### src/rtl/camera_pixel_capture_pkg.sv
// Shared definitions for the camera capture path: FSM states, QQVGA geometry
// (also used by the display side) and the luma threshold helper.
package camera_pixel_capture_pkg;

  typedef enum logic [1:0] {
    S_IDLE       = 2'd0,
    S_WAIT_VSYNC = 2'd1,
    S_ACTIVE     = 2'd2,
    S_END        = 2'd3
  } cap_state_t;

  localparam int unsigned QQVGA_H_PIXELS   = 160;
  localparam int unsigned QQVGA_V_LINES    = 120;
  localparam int unsigned QQVGA_ADDR_WIDTH = 15;
  localparam logic [7:0]  DEFAULT_THRESHOLD = 8'd128;

  // Bright luma becomes a lit pixel.
  function automatic logic threshold_pixel(input logic [7:0] luma, input logic [7:0] thr);
    return (luma >= thr);
  endfunction

endpackage

### src/rtl/camera_pixel_capture_edge_detect.sv
// Registered edge detector: level is the input delayed by one cycle, and the
// rise/fall pulses are aligned with that delayed level.
module signal_edge_detect (
  input  logic clk,
  input  logic reset,
  input  logic sig,
  output logic level,
  output logic rise,
  output logic fall
);

  // Delay the level and register the edge pulses against the previous level.
  always_ff @(posedge clk) begin
    if (reset) begin
      level <= 1'b0;
      rise  <= 1'b0;
      fall  <= 1'b0;
    end else begin
      level <= sig;
      rise  <= sig & ~level;
      fall  <= ~sig & level;
    end
  end

endmodule

### src/rtl/camera_pixel_capture.sv
// Camera capture stage: samples YUV422 bytes, thresholds Y to a 1-bit pixel
// and generates framebuffer write addresses for one frame per v_sync period.
module camera_pixel_capture
  import camera_pixel_capture_pkg::*;
#(
  parameter int unsigned ADDR_WIDTH = QQVGA_ADDR_WIDTH,
  parameter int unsigned H_PIXELS   = QQVGA_H_PIXELS,
  parameter int unsigned V_LINES    = QQVGA_V_LINES,
  parameter logic [7:0]  THRESHOLD  = DEFAULT_THRESHOLD
) (
  input  logic                  pclk,
  input  logic                  reset,
  input  logic                  enable,
  input  logic [7:0]            data_in,
  input  logic                  h_ref,
  input  logic                  v_sync,
  output logic                  pixel,
  output logic [ADDR_WIDTH-1:0] write_addr,
  output logic                  we,
  output logic                  frame_done,
  output logic                  frame_err
);

  localparam int unsigned X_W = $clog2(H_PIXELS + 1);
  localparam int unsigned Y_W = $clog2(V_LINES + 1);
  localparam logic [X_W-1:0]        X_LIMIT   = X_W'(H_PIXELS);
  localparam logic [Y_W-1:0]        Y_LIMIT   = Y_W'(V_LINES);
  localparam logic [ADDR_WIDTH-1:0] LINE_STEP = ADDR_WIDTH'(H_PIXELS);
  localparam longint unsigned       CAPACITY  = 64'd1 << ADDR_WIDTH;
  localparam longint unsigned       FRAME_PIX = longint'(H_PIXELS) * longint'(V_LINES);

  if (FRAME_PIX > CAPACITY) begin : g_geometry_check
    $error("camera_pixel_capture: H_PIXELS*V_LINES exceeds 2**ADDR_WIDTH");
  end

  logic [7:0] data_r;
  logic [7:0] data_d;
  logic       href_r;
  logic       vsync_r;
  logic       href_d;
  logic       href_rise;
  logic       href_fall;
  logic       vsync_d;
  logic       vsync_rise;
  logic       vsync_fall;

  // Single input register on the camera bus; edges come from these copies.
  always_ff @(posedge pclk) begin
    if (reset) begin
      data_r  <= '0;
      href_r  <= 1'b0;
      vsync_r <= 1'b0;
    end else begin
      data_r  <= data_in;
      href_r  <= h_ref;
      vsync_r <= v_sync;
    end
  end

  signal_edge_detect u_href_edge (
    .clk   (pclk),
    .reset (reset),
    .sig   (href_r),
    .level (href_d),
    .rise  (href_rise),
    .fall  (href_fall)
  );

  signal_edge_detect u_vsync_edge (
    .clk   (pclk),
    .reset (reset),
    .sig   (vsync_r),
    .level (vsync_d),
    .rise  (vsync_rise),
    .fall  (vsync_fall)
  );

  // Keep the data byte aligned with the delayed sync levels and edge pulses.
  always_ff @(posedge pclk) begin
    if (reset) begin
      data_d <= '0;
    end else begin
      data_d <= data_r;
    end
  end

  logic phase;
  logic cur_phase;
  logic y_byte;

  // Phase of the byte currently at the processing stage; a line always opens on Y.
  always_comb begin
    cur_phase = href_rise ? 1'b0 : phase;
    y_byte    = href_d && !cur_phase;
  end

  // Byte phase toggles for every byte inside h_ref.
  always_ff @(posedge pclk) begin
    if (reset) begin
      phase <= 1'b0;
    end else if (href_d) begin
      phase <= ~cur_phase;
    end
  end

  cap_state_t state;
  cap_state_t state_next;

  // FSM state register.
  always_ff @(posedge pclk) begin
    if (reset) begin
      state <= S_IDLE;
    end else begin
      state <= state_next;
    end
  end

  // Frame sequencing; enable only matters when leaving IDLE or END.
  always_comb begin
    state_next = state;
    unique case (state)
      S_IDLE:       if (enable) state_next = S_WAIT_VSYNC;
      S_WAIT_VSYNC: if (vsync_fall) state_next = S_ACTIVE;
      S_ACTIVE:     if (vsync_rise) state_next = S_END;
      S_END:        state_next = enable ? S_WAIT_VSYNC : S_IDLE;
      default:      state_next = S_IDLE;
    endcase
  end

  logic [X_W-1:0]        x;
  logic [Y_W-1:0]        y;
  logic [ADDR_WIDTH-1:0] addr;
  logic [ADDR_WIDTH-1:0] line_base;

  // Pixel writes, line/column counting and frame status.
  always_ff @(posedge pclk) begin
    if (reset) begin
      x          <= '0;
      y          <= '0;
      addr       <= '0;
      line_base  <= '0;
      pixel      <= 1'b0;
      write_addr <= '0;
      we         <= 1'b0;
      frame_done <= 1'b0;
      frame_err  <= 1'b0;
    end else begin
      we         <= 1'b0;
      frame_done <= (state_next == S_END);

      if (state == S_WAIT_VSYNC && vsync_fall) begin
        x         <= '0;
        y         <= '0;
        addr      <= '0;
        line_base <= '0;
      end

      if (state == S_ACTIVE) begin
        if (y_byte && !vsync_d && (x < X_LIMIT) && (y < Y_LIMIT)) begin
          pixel      <= threshold_pixel(data_d, THRESHOLD);
          write_addr <= addr;
          we         <= 1'b1;
          addr       <= addr + ADDR_WIDTH'(1);
          x          <= x + X_W'(1);
        end
        // Address restarts from the line base so a short line cannot shift later lines.
        if (href_fall && (y < Y_LIMIT)) begin
          y         <= y + Y_W'(1);
          x         <= '0;
          line_base <= line_base + LINE_STEP;
          addr      <= line_base + LINE_STEP;
        end
      end

      if (state == S_END) begin
        frame_err <= frame_err | (y != Y_LIMIT);
      end
    end
  end

endmodule

### config.mk
export PLATFORM = ihp-sg13g2
export DESIGN_NAME = camera_pixel_capture
export DESIGN_NICKNAME = d
export VERILOG_FILES = /design/src/rtl/camera_pixel_capture_pkg.sv /design/src/rtl/camera_pixel_capture_edge_detect.sv /design/src/rtl/camera_pixel_capture.sv
export SDC_FILE = /design/constraint.sdc
export NUM_CORES = 1
export LEC_CHECK = 0
export ABC_AREA = 1
export BUFFER_PORTS_ARGS = -buffer_cell sg13g2_buf_2
export CAP_MARGIN = 20
export CORE_UTILIZATION = 52
export DETAILED_ROUTE_END_ITERATION = 16
export MAX_ROUTING_LAYER = Metal4
export PLACE_DENSITY = 0.72
export SYNTH_ARGS = -nofsm -noshare
export SYNTH_HDL_FRONTEND = slang
export SYNTH_SLANG_ARGS = --single-unit
### constraint.sdc
create_clock -name pclk -period 2.67 [get_ports pclk]
set_input_delay 0.534 -clock pclk [delete_from_list [all_inputs] [get_ports pclk]]
set_output_delay 0.534 -clock pclk [all_outputs]
set_load 0.005 [all_outputs]
=== Yosys cells after proc, flatten, opt, wreduce, memory -nomap -nowiden ===
Cells that the tools add are included.

* Add/sub/neg operators: 4
* Order comparisons: 3
* Equal/unequal tests: 5
* Mux-type cells: 21
* Bitwise operators: 11
* Reductions and logical operators: 11

{| class="wikitable"
|+ Operator list
! operator !! number
|-
| $mux 15 || 7
|-
| $mux 8 || 4
|-
| $mux 7 || 3
|-
| $add 15x1->15 const B || 1
|-
| $add 15x8->15 const B || 1
|-
| $add 8x1->8 const B || 1
|-
| $ge 8x8->1 const B || 1
|-
| $lt 8x8->1 const B || 1
|-
| $pmux 2 s4 || 1
|-
| $add 7x1->7 const B || 1
|-
| $lt 7x7->1 const B || 1
|-
| $ne 7x7->1 const B || 1
|-
| $eq 2x2->1 const B || 3
|-
| $logic_and 1x1->1 || 6
|-
| $mux 2 || 3
|-
| $not 1->1 || 6
|-
| $and 1x1->1 || 4
|-
| $mux 1 || 3
|-
| $eq 2x1->1 const B || 1
|-
| $logic_not 1->1 || 2
|-
| $logic_not 2->1 || 1
|-
| $reduce_and 2->1 || 1
|-
| $reduce_or 2->1 || 1
|-
| $or 1x1->1 || 1
|}

* Flip-flop bits (word level): 91
* Input port bits: 13

=== Depth between registers and ports, before layout ===
Gate-level depths: netlist of the first run.

* Depth in word-level cells: 9
* Gate-level depth with buffers: 13
* Gate-level depth less buffers: 13

=== Hierarchy ===
A second synthesis of the first run with hierarchy kept.

* Cells, all modules: 430
* Area total of the unflattened synthesis: 6,743.9 µm²

{| class="wikitable"
|+ Modules (own cells, without submodules)
! module !! instances !! cells an instance !! area each (µm²) !! sequential area each (µm²)
|-
| camera_pixel_capture || 1 || 412 || 6,319.3 || 3,478.2
|-
| signal_edge_detect || 2 || 9 || 212.3 || 147.0
|}

=== Least setup slack after synthesis of the first run ===
Ideal clock, no wire load.

* Path type: input to register
* From: in reset
* To: reg x[1]
* Library setup time: 129 ps
* Data arrival time: 1,114 ps
* Path slack: 1,427 ps
* Stages on the path: 6
* Cell sequence: buf_1 > nor2_1 > inv_1 > nor2_1 > inv_1 > nor3_1

{| class="wikitable"
|+ RTL lines
! item !! RTL line !! RTL
|-
| start, declared || camera_pixel_capture.sv:12 || <nowiki>input logic reset,</nowiki>
|-
| end signal, assigned || camera_pixel_capture.sv:164 || <nowiki>x <= x + X_W'(1);</nowiki>
|-
| end, declared || camera_pixel_capture.sv:130 || <nowiki>logic [X_W-1:0] x;</nowiki>
|}

=== Worst setup path after layout of the first run ===
* From: reg y[3]
* To: reg addr[0]

* Longest elaborated chain between the ends: 5
* Elaborated cells between the ends (all ways): 6
* Those cells by class: order compare (1); mux (3); reduce/logical (2)

{| class="wikitable"
|+ Ends and longest elaborated chain
! item !! RTL line !! RTL
|-
| start, declared || camera_pixel_capture.sv:131 || <nowiki>logic [Y_W-1:0] y;</nowiki>
|-
| start signal, assigned || camera_pixel_capture.sv:168 || <nowiki>y <= y + Y_W'(1);</nowiki>
|-
| $lt 7x7->1 * || camera_pixel_capture.sv:159, camera_pixel_capture.sv:167 ||
|-
| $logic_and 1x1->1 || camera_pixel_capture.sv:159 || <nowiki>if (y_byte && !vsync_d && (x < X_LIMIT) && (y < Y_LIMIT)) begin</nowiki>
|-
| $mux 15 || camera_pixel_capture.sv:159 ||
|-
| $mux 15 * || camera_pixel_capture.sv:167 || <nowiki>if (href_fall && (y < Y_LIMIT)) begin</nowiki>
|-
| $mux 15 * || camera_pixel_capture.sv:158 || <nowiki>if (state == S_ACTIVE) begin</nowiki>
|-
| end signal, assigned || camera_pixel_capture.sv:163 || <nowiki>addr <= addr + ADDR_WIDTH'(1);</nowiki>
|-
| end signal, assigned || camera_pixel_capture.sv:171 || <nowiki>addr <= line_base + LINE_STEP;</nowiki>
|-
| end, declared || camera_pixel_capture.sv:132 || <nowiki>logic [ADDR_WIDTH-1:0] addr;</nowiki>
|}

Every way passes the cells marked *; elsewhere a longest branch is shown, timed or not.
A chain may end at the register's enable or synchronous reset.

==> qor.txt, run 1 <==
===============================================================================================
Initial antenna violation count                                                               0
Type of the worst setup path                                                            reg2reg
Die width                                                                                148 um
Tcrit/Tclk final                                                                          0.535
Category of the worst setup path capture point                                             flop
# Max-Cap Violations                                                                          0
Synth area leader                                                                      dfrbpq_1
DRC violations left                                                                           0
Ant. Diodes                                                                                   0
Detailed Route WL                                                                     10,200 um
Area enclosed by the die boundary                                                  21,800 sq um
Relative area change from synthesis to final layout                                       18.6%
Max clock buf depth                                                                           2
Worst R2R Setup Slack                                                                   1.24 ns
Port Buffers                                                                                 24
Fin Setup TNS                                                                              0 ns
Power Total                                                                             2.37 mW
Distinct cells, synth                                                                        26
Seq/Total Area, Yosys                                                                     0.572
Most instantiated flip-flop cell in the synthesis netlist                              dfrbpq_1
CTS Buf Count                                                                                17
Post-synthesis cell area                                                             6590 sq um
Congestion Overflow GR                                                                        0
Measured slew at the worst slew-check pin                                              0.381 ns
Number of standard cells after synthesis                                                    418
Maximum number of pins on one net before global-route repair                                 17
Setup repair after global routing missed its margin                                       false
Worst Setup Slack post-DPL                                                              1.06 ns
Path category of the worst min-delay check                                              reg2reg
Top achievable clock speed                                                            0.700 GHz
Synth top area cells                                                               dfrbpq_1, a21oi_1, nor2_1
Arrival time of the worst setup path                                                    1.63 ns
Max-slew violation total from the final report                                                0
DR vias                                                                                   2,890
Skew-Pair Late Insertion Delay                                                          0.33 ns
TritonCTS clock tree                                                                       done
Hold-fix buffers at CTS                                                                       0
Reg-to-Reg Start                                                                           y[3]
H-tree levels                                                                                 4
Count of synthesis-stage warnings from yosys                                                  1
Number of DRC markers after the initial detailed-route iteration                            121
Final Skew                                                                           0.00318 ns
Placer Congestion                                                                         0.569
Wire length of the first global-routing pass                                          17,300 um
I/O pin count                                                                                32
Top cells by count, synth                                                          dfrbpq_1, a21oi_1, inv_1
Failing checks                                                                     fanout limit
Resized cells post-CTS                                                                        0
Clock input transition at the sequential cells of the worst setup and hold paths        0.03 ns
Final net count                                                                             558
Number of setup buffers added after CTS                                                       0
PnR worst setup slack                                                                   1.24 ns
Number of sinks driven by the clock tree                                                     77
Number of failing setup endpoints in the final timing report                                  0
Leakage                                                                                  312 nW
Average wire length per cell after detail routing                                       18.7 um
Cell count of the worst reg-to-reg path                                                       9
Pins over their fanout limit                                                                  1
Clock Tree Root                                                                           buf_4
Result of the run                                                                  finished with violations
Total core area                                                                    12,300 sq um
Required time of the critical path                                                      2.88 ns
Number of optimization iterations in the first detailed-route pass                            4
Endpoint with the worst hold slack                                                 u_href_edge.fall
Die Y-Extent                                                                             148 um
Capture instance of the worst register-to-register path                                 addr[0]
Worst hold slack after final layout                                                    0.261 ns
PD cells                                                                            303 nW/um^2
Hold Path Stages                                                                              1
Initial core utilization                                                                  0.535
Most common cell in the netlist                                                        dfrbpq_1
Total half-perimeter wirelength after legalization and detailed placement               7830 um
Proportion of layout cells with a drive suffix above 1                                    0.121
Slew headroom                                                                             0.848
Flip-flop and latch count after synthesis                                                    77
Min Tclk post-route                                                                     1.43 ns
Via count of the first global-routing pass                                                2,973
Overall routing resource usage                                                           0.0962
Worst setup path startpoint                                                                y[3]
Nature of the critical path startpoint                                                     flop
Cell Rows                                                                                    29
Start point of the worst min-delay path                                                  href_r
Max FO, Critical Path                                                                         7
Maximum ir drop on the vdd rail                                                         6.48 mV
Via-per-instance ratio                                                                     5.29
Final Hold Viols                                                                              0
Share of the synthesized area in the top cell type                                        0.572
Tap cell count                                                                                0
Synthesized area per cell                                                            15.8 sq um
Antenna Violating Nets Remaining                                                              0
===============================================================================================
[layout make-up]
| cell class | instances | area (sq um) |
|---|---|---|
| Sequential cell | 77 | 3770 |
| Clock inverter | 3 | 16.3 |
| Fill cell | 646 | 4500 |
| Multi-Input combinational cell | 266 | 2360 |
| Inverter | 62 | 356 |
| Tie cell | 77 | 559 |
| Clock buffer | 17 | 392 |
| Timing Repair Buffer | 44 | 363 |
[power by group]
| group | switching (mW) | internal [mW] |
|---|---|---|
| clock | 0.297 | 0.454 |
| sequential | 0.00303 | 1.57 |
| combinational | 0.0326 | 0.0100 |
[registers in the layout, indices dropped and copies added, names as in the netlist, 2 cells and up]
name / flops
addr: 15
state: 2
y: 7
write_addr: 15
x: 8
line_base: 15
[worst max-delay path by stage]
| stage | end | slack (ns) | cells after the start |
|---|---|---|---|
| 3_5_place_dp | addr[12] | 1.06 | 6 |
| 2_1_floorplan | x[1] | 1.43 | 6 |
| 4_1_cts | addr[13] | 1.23 | 8 |
| 6_report | addr[0] | 1.24 | 9 |
| 3_3_place_gp | addr[12] | 1.09 | 6 |
| 5_1_grt | addr[0] | 1.02 | 9 |
[stage by stage]
| step | utilization | area, sq um | std cells |
|---|---|---|---|
| detailed placement | 0.602 | 7410 | 526 |
| global route | 0.635 | 7810 | 546 |
| floorplan | - | 7140 | 494 |
| global placement | 0.602 | 7410 | 526 |
| finish | 0.635 | 7810 | 546 |
| CTS | 0.635 | 7810 | 546 |
[critical path, cell delays in order, from the launching register on]
cell and delay (ns):
dfrbpq_1 0.20, nand2_1 0.06, nor2_1 0.14, nor2b_1 0.09
nor2b_1 0.23, buf_1 0.22, inv_1 0.12, nor2_1 0.09
a22oi_1 0.08, a21oi_1 0.07
[layout by cell type, fill, tap and decap left out]
master,instances
dfrbpq_1,77
a22oi_1,8
and3_1,1
buf_2,24
nor2b_1,16
o21ai_1,28
nand3_1,19
inv_2,4
a21oi_1,56
buf_1,20
buf_4,1
nand2_2,9
nor2b_2,1
nor2_2,4
nand3b_1,3
nor3_2,4
nand4_1,4
nand2_1,42
buf_8,16
nor4_1,1
inv_1,59
nand2b_1,3
nand2b_2,1
inv_4,2
nor3_1,22
nor2_1,44
tiehi,77
[cells by family (layout without fill, tap and decap cells)]
group | count (synthesis) | in the layout | share of synthesized area
flops | 77 | 77 | 0.572
buf+inv | 74 | 126 | 0.0691
simple gates | 174 | 174 | 0.229
compound gates | 92 | 92 | 0.129
other cells | 1 | 77 | 0.00110
[layer usage]
layer | vias up | global-route usage | wire [um]
Metal5 | - | - | 0
Metal4 | 0 | 0 | 140
Metal3 | 37 | 0.109 | 4600
Metal2 | 1248 | 0.176 | 5490
Metal1 | 1605 | - | -
No activity file was read; power rests on OpenSTA's default activity.
==> inputs of run 2 (changes only) <==
- ABC_AREA: 1 -> 0
- PLACE_DENSITY: 0.72 -> 0.75
- clock period: 2.67 -> 1.3 ns (I/O delays scaled with it)
==> qor.txt, run 2 <==
===============================================================================================
Category of the worst setup path capture point                                             flop
Tcrit/Tclk final                                                                          0.948   +0.413
Average wire length per cell after detail routing                                       21.1 um   +13%
Final net count                                                                             601   +7.7%
PD cells                                                                            561 nW/um^2   +85%
Share of the synthesized area in the top cell type                                        0.526   -0.0458
CP max stage cell                                                                      dfrbpq_1
Ant. Diodes                                                                                   0   unchanged
Area enclosed by the die boundary                                                  23,200 sq um   +6.6%
Failing checks                                                                     fanout limit
Distinct cells, synth                                                                        35   +35%
Post-synthesis cell area                                                             7170 sq um   +8.7%
Worst path buffer plus inverter count                                                         3   +1
Overall routing resource usage                                                            0.104   +0.00799
Comb power frac                                                                           0.022   +0.004
Type of the worst setup path                                                            reg2reg
Seq/Total Area, Yosys                                                                     0.526   -0.0458
Congestion Overflow GR                                                                        0   unchanged
Cell count of the worst reg-to-reg path                                                       8   -1
Max FO, Critical Path                                                                         6   -1
Top achievable clock speed                                                            0.811 GHz   +16%
Tap cell count                                                                                0   unchanged
Leakage                                                                                  323 nW   +3.6%
List of cells traversed by the critical path                                       nand4_1 -> buf_1 -> nand4_1 -> buf_8 -> buf_2 -> nor4_2 -> xnor2_1 -> nor2_1
Clock input transition at the sequential cells of the worst setup and hold paths        0.03 ns   about the same
Most common cell in the netlist                                                        dfrbpq_1
Max clock buf depth                                                                           2   unchanged
Initial antenna violation count                                                               0   unchanged
Highest-count cells in the layout ignoring fill and taps                           dfrbpq_1, tiehi, nand2_1
Largest registers in the final layout                                              addr x15, line_base x15, write_addr x15
Final Skew                                                                           0.00340 ns   +0.000210 ns
Clock Tree Root                                                                           buf_4
Worst R2R Setup Slack                                                                   0.07 ns   -1.17 ns
CTS Buf Count                                                                                17   unchanged
Placer Congestion                                                                         0.575   +1.2%
Worst hold slack after final layout                                                   0.0763 ns   -0.184 ns
Cell with the most instances on the worst path                                          nand4_1
Relative area change from synthesis to final layout                                       21.4%
Total core area                                                                    13,300 sq um   +7.9%
Net Sw Frac                                                                               0.143   +0.00244
Maximum number of pins on one net before global-route repair                                 17   unchanged
Fill count                                                                                  684   +5.9%
DRC violations left                                                                           0   unchanged
Top cells by count, synth                                                          dfrbpq_1, nand2_1, a21oi_1
Flip-flop and latch area                                                             3770 sq um   unchanged
Die width                                                                                152 um   +3.2%
Reg-to-Reg Start                                                                           y[6]
Synth area leader                                                                      dfrbpq_1
Result of the run                                                                  finished with violations
Setup repair after global routing missed its margin                                        true
Routed Metal4 length                                                                     497 um   +250%
Detailed Route WL                                                                     12,400 um   +22%
Power share of the clock group                                                            0.318   about the same
Maximum ir drop on the vdd rail                                                         10.5 mV   +63%
Total half-perimeter wirelength after legalization and detailed placement               9340 um   +19%
Maximum single-stage delay on the critical path                                         0.19 ns   -0.04 ns
Number of optimization iterations in the first detailed-route pass                            4   unchanged
Combined area of the multi-input logic cells                                         3160 sq um   +34%
Number of sinks driven by the clock tree                                                     77   unchanged
DR vias                                                                                   3,355   +16%
Cell Rows                                                                                    30   +3.4%
Metal3 wire length                                                                      5110 um   +11%
Hold-fix buffers at CTS                                                                       0   unchanged
Switching power of the nets                                                            0.698 mW   +110%
Number of standard cells after synthesis                                                    435   +4.1%
Sequential fraction of design power                                                       0.661   -0.003
Endpoint with the worst hold slack                                                    data_r[7]
Hold Path Stages                                                                              2   +1
Slew headroom                                                                             0.879   +0.0305
Via count of the first global-routing pass                                                3,408   +15%
I/O pin count                                                                                32   unchanged
Internal cell power                                                                     4.19 mW   +110%
Antenna Violating Nets Remaining                                                              0   unchanged
Required time of the critical path                                                      1.52 ns   -1.36 ns
Core Util, Final                                                                          0.655   +0.0205
Die Y-Extent                                                                             152 um   +3.2%
Most instantiated flip-flop cell in the synthesis netlist                              dfrbpq_1
Initial core utilization                                                                  0.539   +0.00411
H-tree levels                                                                                 4   unchanged
Max-slew violation total from the final report                                                0   unchanged
Synth top area cells                                                               dfrbpq_1, nand2_1, a21oi_1
TritonCTS clock tree                                                                       done
Nature of the critical path startpoint                                                     flop
Start point of the worst min-delay path                                              data_in[7]
Final Hold Viols                                                                              0   unchanged
Count of synthesis-stage warnings from yosys                                                  1   unchanged
Synthesized area per cell                                                            16.5 sq um   +4.5%
Min Tclk post-route                                                                     1.23 ns   -0.196 ns
Capture instance of the worst register-to-register path                                    x[3]
# Max-Cap Violations                                                                          0   unchanged
Port Buffers                                                                                 24   unchanged
Via-per-instance ratio                                                                     5.70   +7.6%
Family of cells with the greatest summed delay on the critical path                simple AND/OR/NAND/NOR gates
Pins over their fanout limit                                                                  1   unchanged
Skew-Pair Late Insertion Delay                                                          0.33 ns   about the same
Path category of the worst min-delay check                                               in2reg
Number of DRC markers after the initial detailed-route iteration                            262   +120%
Arrival time of the worst setup path                                                    1.45 ns   -0.18 ns
Measured slew at the worst slew-check pin                                              0.305 ns   -0.0766 ns
Wire length of the first global-routing pass                                          20,500 um   +19%
Proportion of layout cells with a drive suffix above 1                                    0.124   +0.00306
Number of failing setup endpoints in the final timing report                                  0   unchanged
Flip-flop and latch count after synthesis                                                    77   unchanged
Metal2 Routed Length                                                                    6840 um   +25%
===============================================================================================
run 2: power by group through the flow:
stage	clock network (mW)	logic [mW]	registers [mW]
after floorplan	0	0.0728	3.26
after global placement	0	0.0962	3.26
after detailed placement	0	0.0977	3.26
after CTS	1.59	0.0980	3.23
after global routing	1.68	0.121	3.23
final	1.55	0.105	3.23
run 2: kinds of logic after synthesis:
| kind of cell | count (synthesis) | share of synthesized area |
|---|---|---|
| flops | 77 | 0.526 |
| mux | 7 | 0.0177 |
| compound gates | 94 | 0.128 |
| other cells | 1 | 0.00101 |
| simple gates | 199 | 0.251 |
| xor+xnor | 16 | 0.0324 |
| buf+inv | 41 | 0.0438 |
run 2: repair_timing:
item / CTS / global route
setup buffers: 0 / 7
endpoints found under the setup margin: 0 / 42
gates resized for setup: 0 / 16
run 2: layout make-up:
| class | instances | share of cell area |
|---|---|---|
| clock inverter | 3 | 0.00188 |
| inverter | 15 | 0.00938 |
| tie | 77 | 0.0642 |
| sequential | 77 | 0.433 |
| clock buffer | 17 | 0.0450 |
| timing repair buffer | 84 | 0.0824 |
| multi-input combinational | 316 | 0.364 |
run 2: how the worst max path moves through the flow:
stage | slack [ns] | depth (start not counted) | to | startpoint
floorplan | 0.16 | 8 | addr[13] | y[3]
finish | 0.07 | 8 | x[3] | y[6]
detailed placement | 0.02 | 7 | addr[12] | x[5]
global placement | 0.03 | 7 | addr[12] | x[5]
global route | -0.02 | 8 | x[3] | y[5]
CTS | 0.003 | 7 | write_addr[7] | y[5]
run 2: stage by stage:
stage / std cells / setup WS [ns] / cell area [sq um] / total power [mW] / setup TNS, ns
after floorplan: 511 / 0.156 / 7720 / 3.33 / 0
after global placement: 562 / 0.0287 / 8140 / 3.36 / 0
after detailed placement: 562 / 0.0181 / 8140 / 3.36 / 0
after CTS: 582 / 0.00256 / 8550 / 4.91 / 0
after global routing: 589 / -0.0245 / 8700 / 5.02 / -0.0494
final: 589 / 0.0670 / 8700 / 4.88 / 0
run 2: routing by layer:
| metal | vias up | share of wire | track usage |
|---|---|---|---|
| Metal1 | 1802 | - | - |
| Metal2 | 1462 | 0.55 | 0.201 |
| Metal3 | 91 | 0.41 | 0.109 |
| Metal4 | 0 | 0.040 | 0.000196 |
| Metal5 | - | 0 | - |
==> inputs of run 3 (changes only) <==
- CORE_UTILIZATION: 52 -> 45
- PLACE_DENSITY: 0.75 -> 0.66
==> qor.txt, run 3 (same netlist as run 2, synthesis figures left out) <==
===============================================================================================
Result of the run                                                                  finished with violations
Failing checks                                                                     fanout limit
Proportion of layout cells with a drive suffix above 1                                    0.134   +0.0101
Area enclosed by the die boundary                                                  26,000 sq um   +12%
Average wire length per cell after detail routing                                       20.7 um   -1.9%
Clock input transition at the sequential cells of the worst setup and hold paths        0.04 ns   about the same
Slew headroom                                                                             0.909   +0.0308
Maximum single-stage delay on the critical path                                         0.19 ns   about the same
Final Skew                                                                           0.00496 ns   +0.00157 ns
Die width                                                                                161 um   +5.8%
Number of failing setup endpoints in the final timing report                                  0   unchanged
Detailed Route WL                                                                     12,400 um   -0.59%
Path category of the worst min-delay check                                               in2reg
Skew-Pair Late Insertion Delay                                                          0.33 ns   about the same
H-tree levels                                                                                 4   unchanged
Tap cell count                                                                                0   unchanged
Arrival time of the worst setup path                                                    1.45 ns   about the same
Number of DRC markers after the initial detailed-route iteration                            273   +4.2%
Min Tclk post-route                                                                     1.24 ns   +0.00407 ns
I/O pin count                                                                                32   unchanged
PD cells                                                                            560 nW/um^2   -0.12%
Die Y-Extent                                                                             161 um   +5.8%
Hold-fix buffers at CTS                                                                       0   unchanged
Clock Tree Root                                                                           buf_4
Max FO, Critical Path                                                                         5   -1
Leakage                                                                                  466 nW   +44%
CTS Buf Count                                                                                17   unchanged
Worst Setup Slack post-DPL                                                            0.0123 ns   -0.00581 ns
Maximum number of pins on one net before global-route repair                                 17   unchanged
List of cells traversed by the critical path                                       o21ai_1 -> nand4_1 -> buf_4 -> buf_1 -> buf_2 -> nor4_1 -> xnor2_1 -> o21ai_1
Max clock buf depth                                                                           2   unchanged
Ant. Diodes                                                                                   0   unchanged
Highest-count cells in the layout ignoring fill and taps                           tiehi, dfrbpq_1, nand2_1
Relative area change from synthesis to final layout                                       21.7%
Initial core utilization                                                                  0.457   -0.0827
Overall routing resource usage                                                           0.0954   -0.00874
Total half-perimeter wirelength after legalization and detailed placement               9350 um   about the same
Tcrit/Tclk final                                                                          0.952   +0.00313
Final net count                                                                             609   +1.3%
Measured slew at the worst slew-check pin                                              0.227 ns   -0.0772 ns
Total core area                                                                    15,700 sq um   +18%
Cell Rows                                                                                    33   +10%
Placer Congestion                                                                         0.572   -0.68%
Setup repair after global routing missed its margin                                        true
Max-slew violation total from the final report                                                0   unchanged
Most common library cell in the layout ignoring fill and taps                             tiehi
Pins over their fanout limit                                                                  1   unchanged
Wire length of the first global-routing pass                                          20,800 um   +1.3%
Antenna Violating Nets Remaining                                                              0   unchanged
Nature of the critical path startpoint                                                     flop
Number of optimization iterations in the first detailed-route pass                            4   unchanged
Largest registers in the final layout                                              addr x15, line_base x15, write_addr x15
Port Buffers                                                                                 24   unchanged
Number of sinks driven by the clock tree                                                     77   unchanged
Category of the worst setup path capture point                                             flop
CP max stage cell                                                                      dfrbpq_2
DRC violations left                                                                           0   unchanged
Type of the worst setup path                                                            reg2reg
Final Hold Viols                                                                              0   unchanged
Via-per-instance ratio                                                                     5.57   -2.2%
PnR worst setup slack                                                                 0.0630 ns   -0.00407 ns
TritonCTS clock tree                                                                       done
Initial antenna violation count                                                               0   unchanged
Via count of the first global-routing pass                                                3,379   -0.85%
DR vias                                                                                   3,326   -0.86%
Top achievable clock speed                                                            0.808 GHz   -0.33%
Congestion Overflow GR                                                                        0   unchanged
Cell with the most instances on the worst path                                          o21ai_1
Core Util, Final                                                                          0.556   -0.0994
Maximum ir drop on the vdd rail                                                         6.59 mV   -38%
# Max-Cap Violations                                                                          0   unchanged
Required time of the critical path                                                      1.52 ns   about the same
===============================================================================================
[run 3: cell count changes in the layout (fill, tap and decap cells not counted), moves of 2 or more]
cell	delta
nor4_1	+5
dfrbpq_1	-5
nor3_1	+2
buf_4	+3
nor4_2	-5
nor3_2	-2
buf_2	+7
dfrbpq_2	+5
[run 3: final timing paths]
check	startpoint	to	slack, ns	depth (start not counted)
max	x[6]	addr[9]	0.06	8
min	data_in[7]	data_r[7]	0.08	2
max reg2reg	x[6]	addr[9]	0.06	8
min reg2reg	vsync_r	u_vsync_edge.fall	0.26	1
[run 3: power breakdown]
| group | internal, mW | total, mW | switching [mW] |
|---|---|---|---|
| sequential | 3.22 | 3.23 | 0.00635 |
| combinational | 0.0312 | 0.104 | 0.0725 |
| clock | 0.933 | 1.55 | 0.621 |
| total | 4.19 | 4.89 | 0.700 |
[run 3: cell type report]
class                      count  area, sq um
timing repair buffer          92          793
sequential                    77         3780
tie                           77          559
fill                         906         6970
clock inverter                 3         16.3
inverter                      15         81.6
multi-input combinational    316         3100
clock buffer                  17          392
[run 3: per-stage QoR]
| stage | power [mW] | area [sq um] | setup TNS [ns] | hold WS, ns | std cells |
|---|---|---|---|---|---|
| 6_report | 4.89 | 8720 | 0 | 0.0768 | 597 |
| 4_1_cts | 4.93 | 8530 | 0 | 0.0623 | 583 |
| 5_1_grt | 5.05 | 8720 | -0.0887 | 0.0392 | 597 |
| 3_5_place_dp | 3.36 | 8120 | 0 | 0.250 | 563 |
| 2_1_floorplan | 3.33 | 7720 | 0 | 0.227 | 511 |
| 3_3_place_gp | 3.35 | 8120 | 0 | 0.239 | 563 |
[run 3: layer usage]
layer   GRT usage  wire length [um]  share of wire  up-vias
Metal4    0.00140               473          0.038        0
Metal3      0.100              5120           0.41       76
Metal5          -                 0              0        -
Metal2      0.183              6770           0.55     1425
Metal1          -                 -              -     1825
[run 3: worst max-delay path, delay by kind of cell, from the launching register on]
kind	cells	cell delay (ns)
simple gates	2	0.30
xor+xnor	1	0.13
compound gates	2	0.21
flops	1	0.19
buf+inv	3	0.28
[run 3: timing repair]
item                       CTS  global route
pin swaps                    1             8
resized for setup            1            21
setup buffers                0            14
setup endpoints to repair    2            43
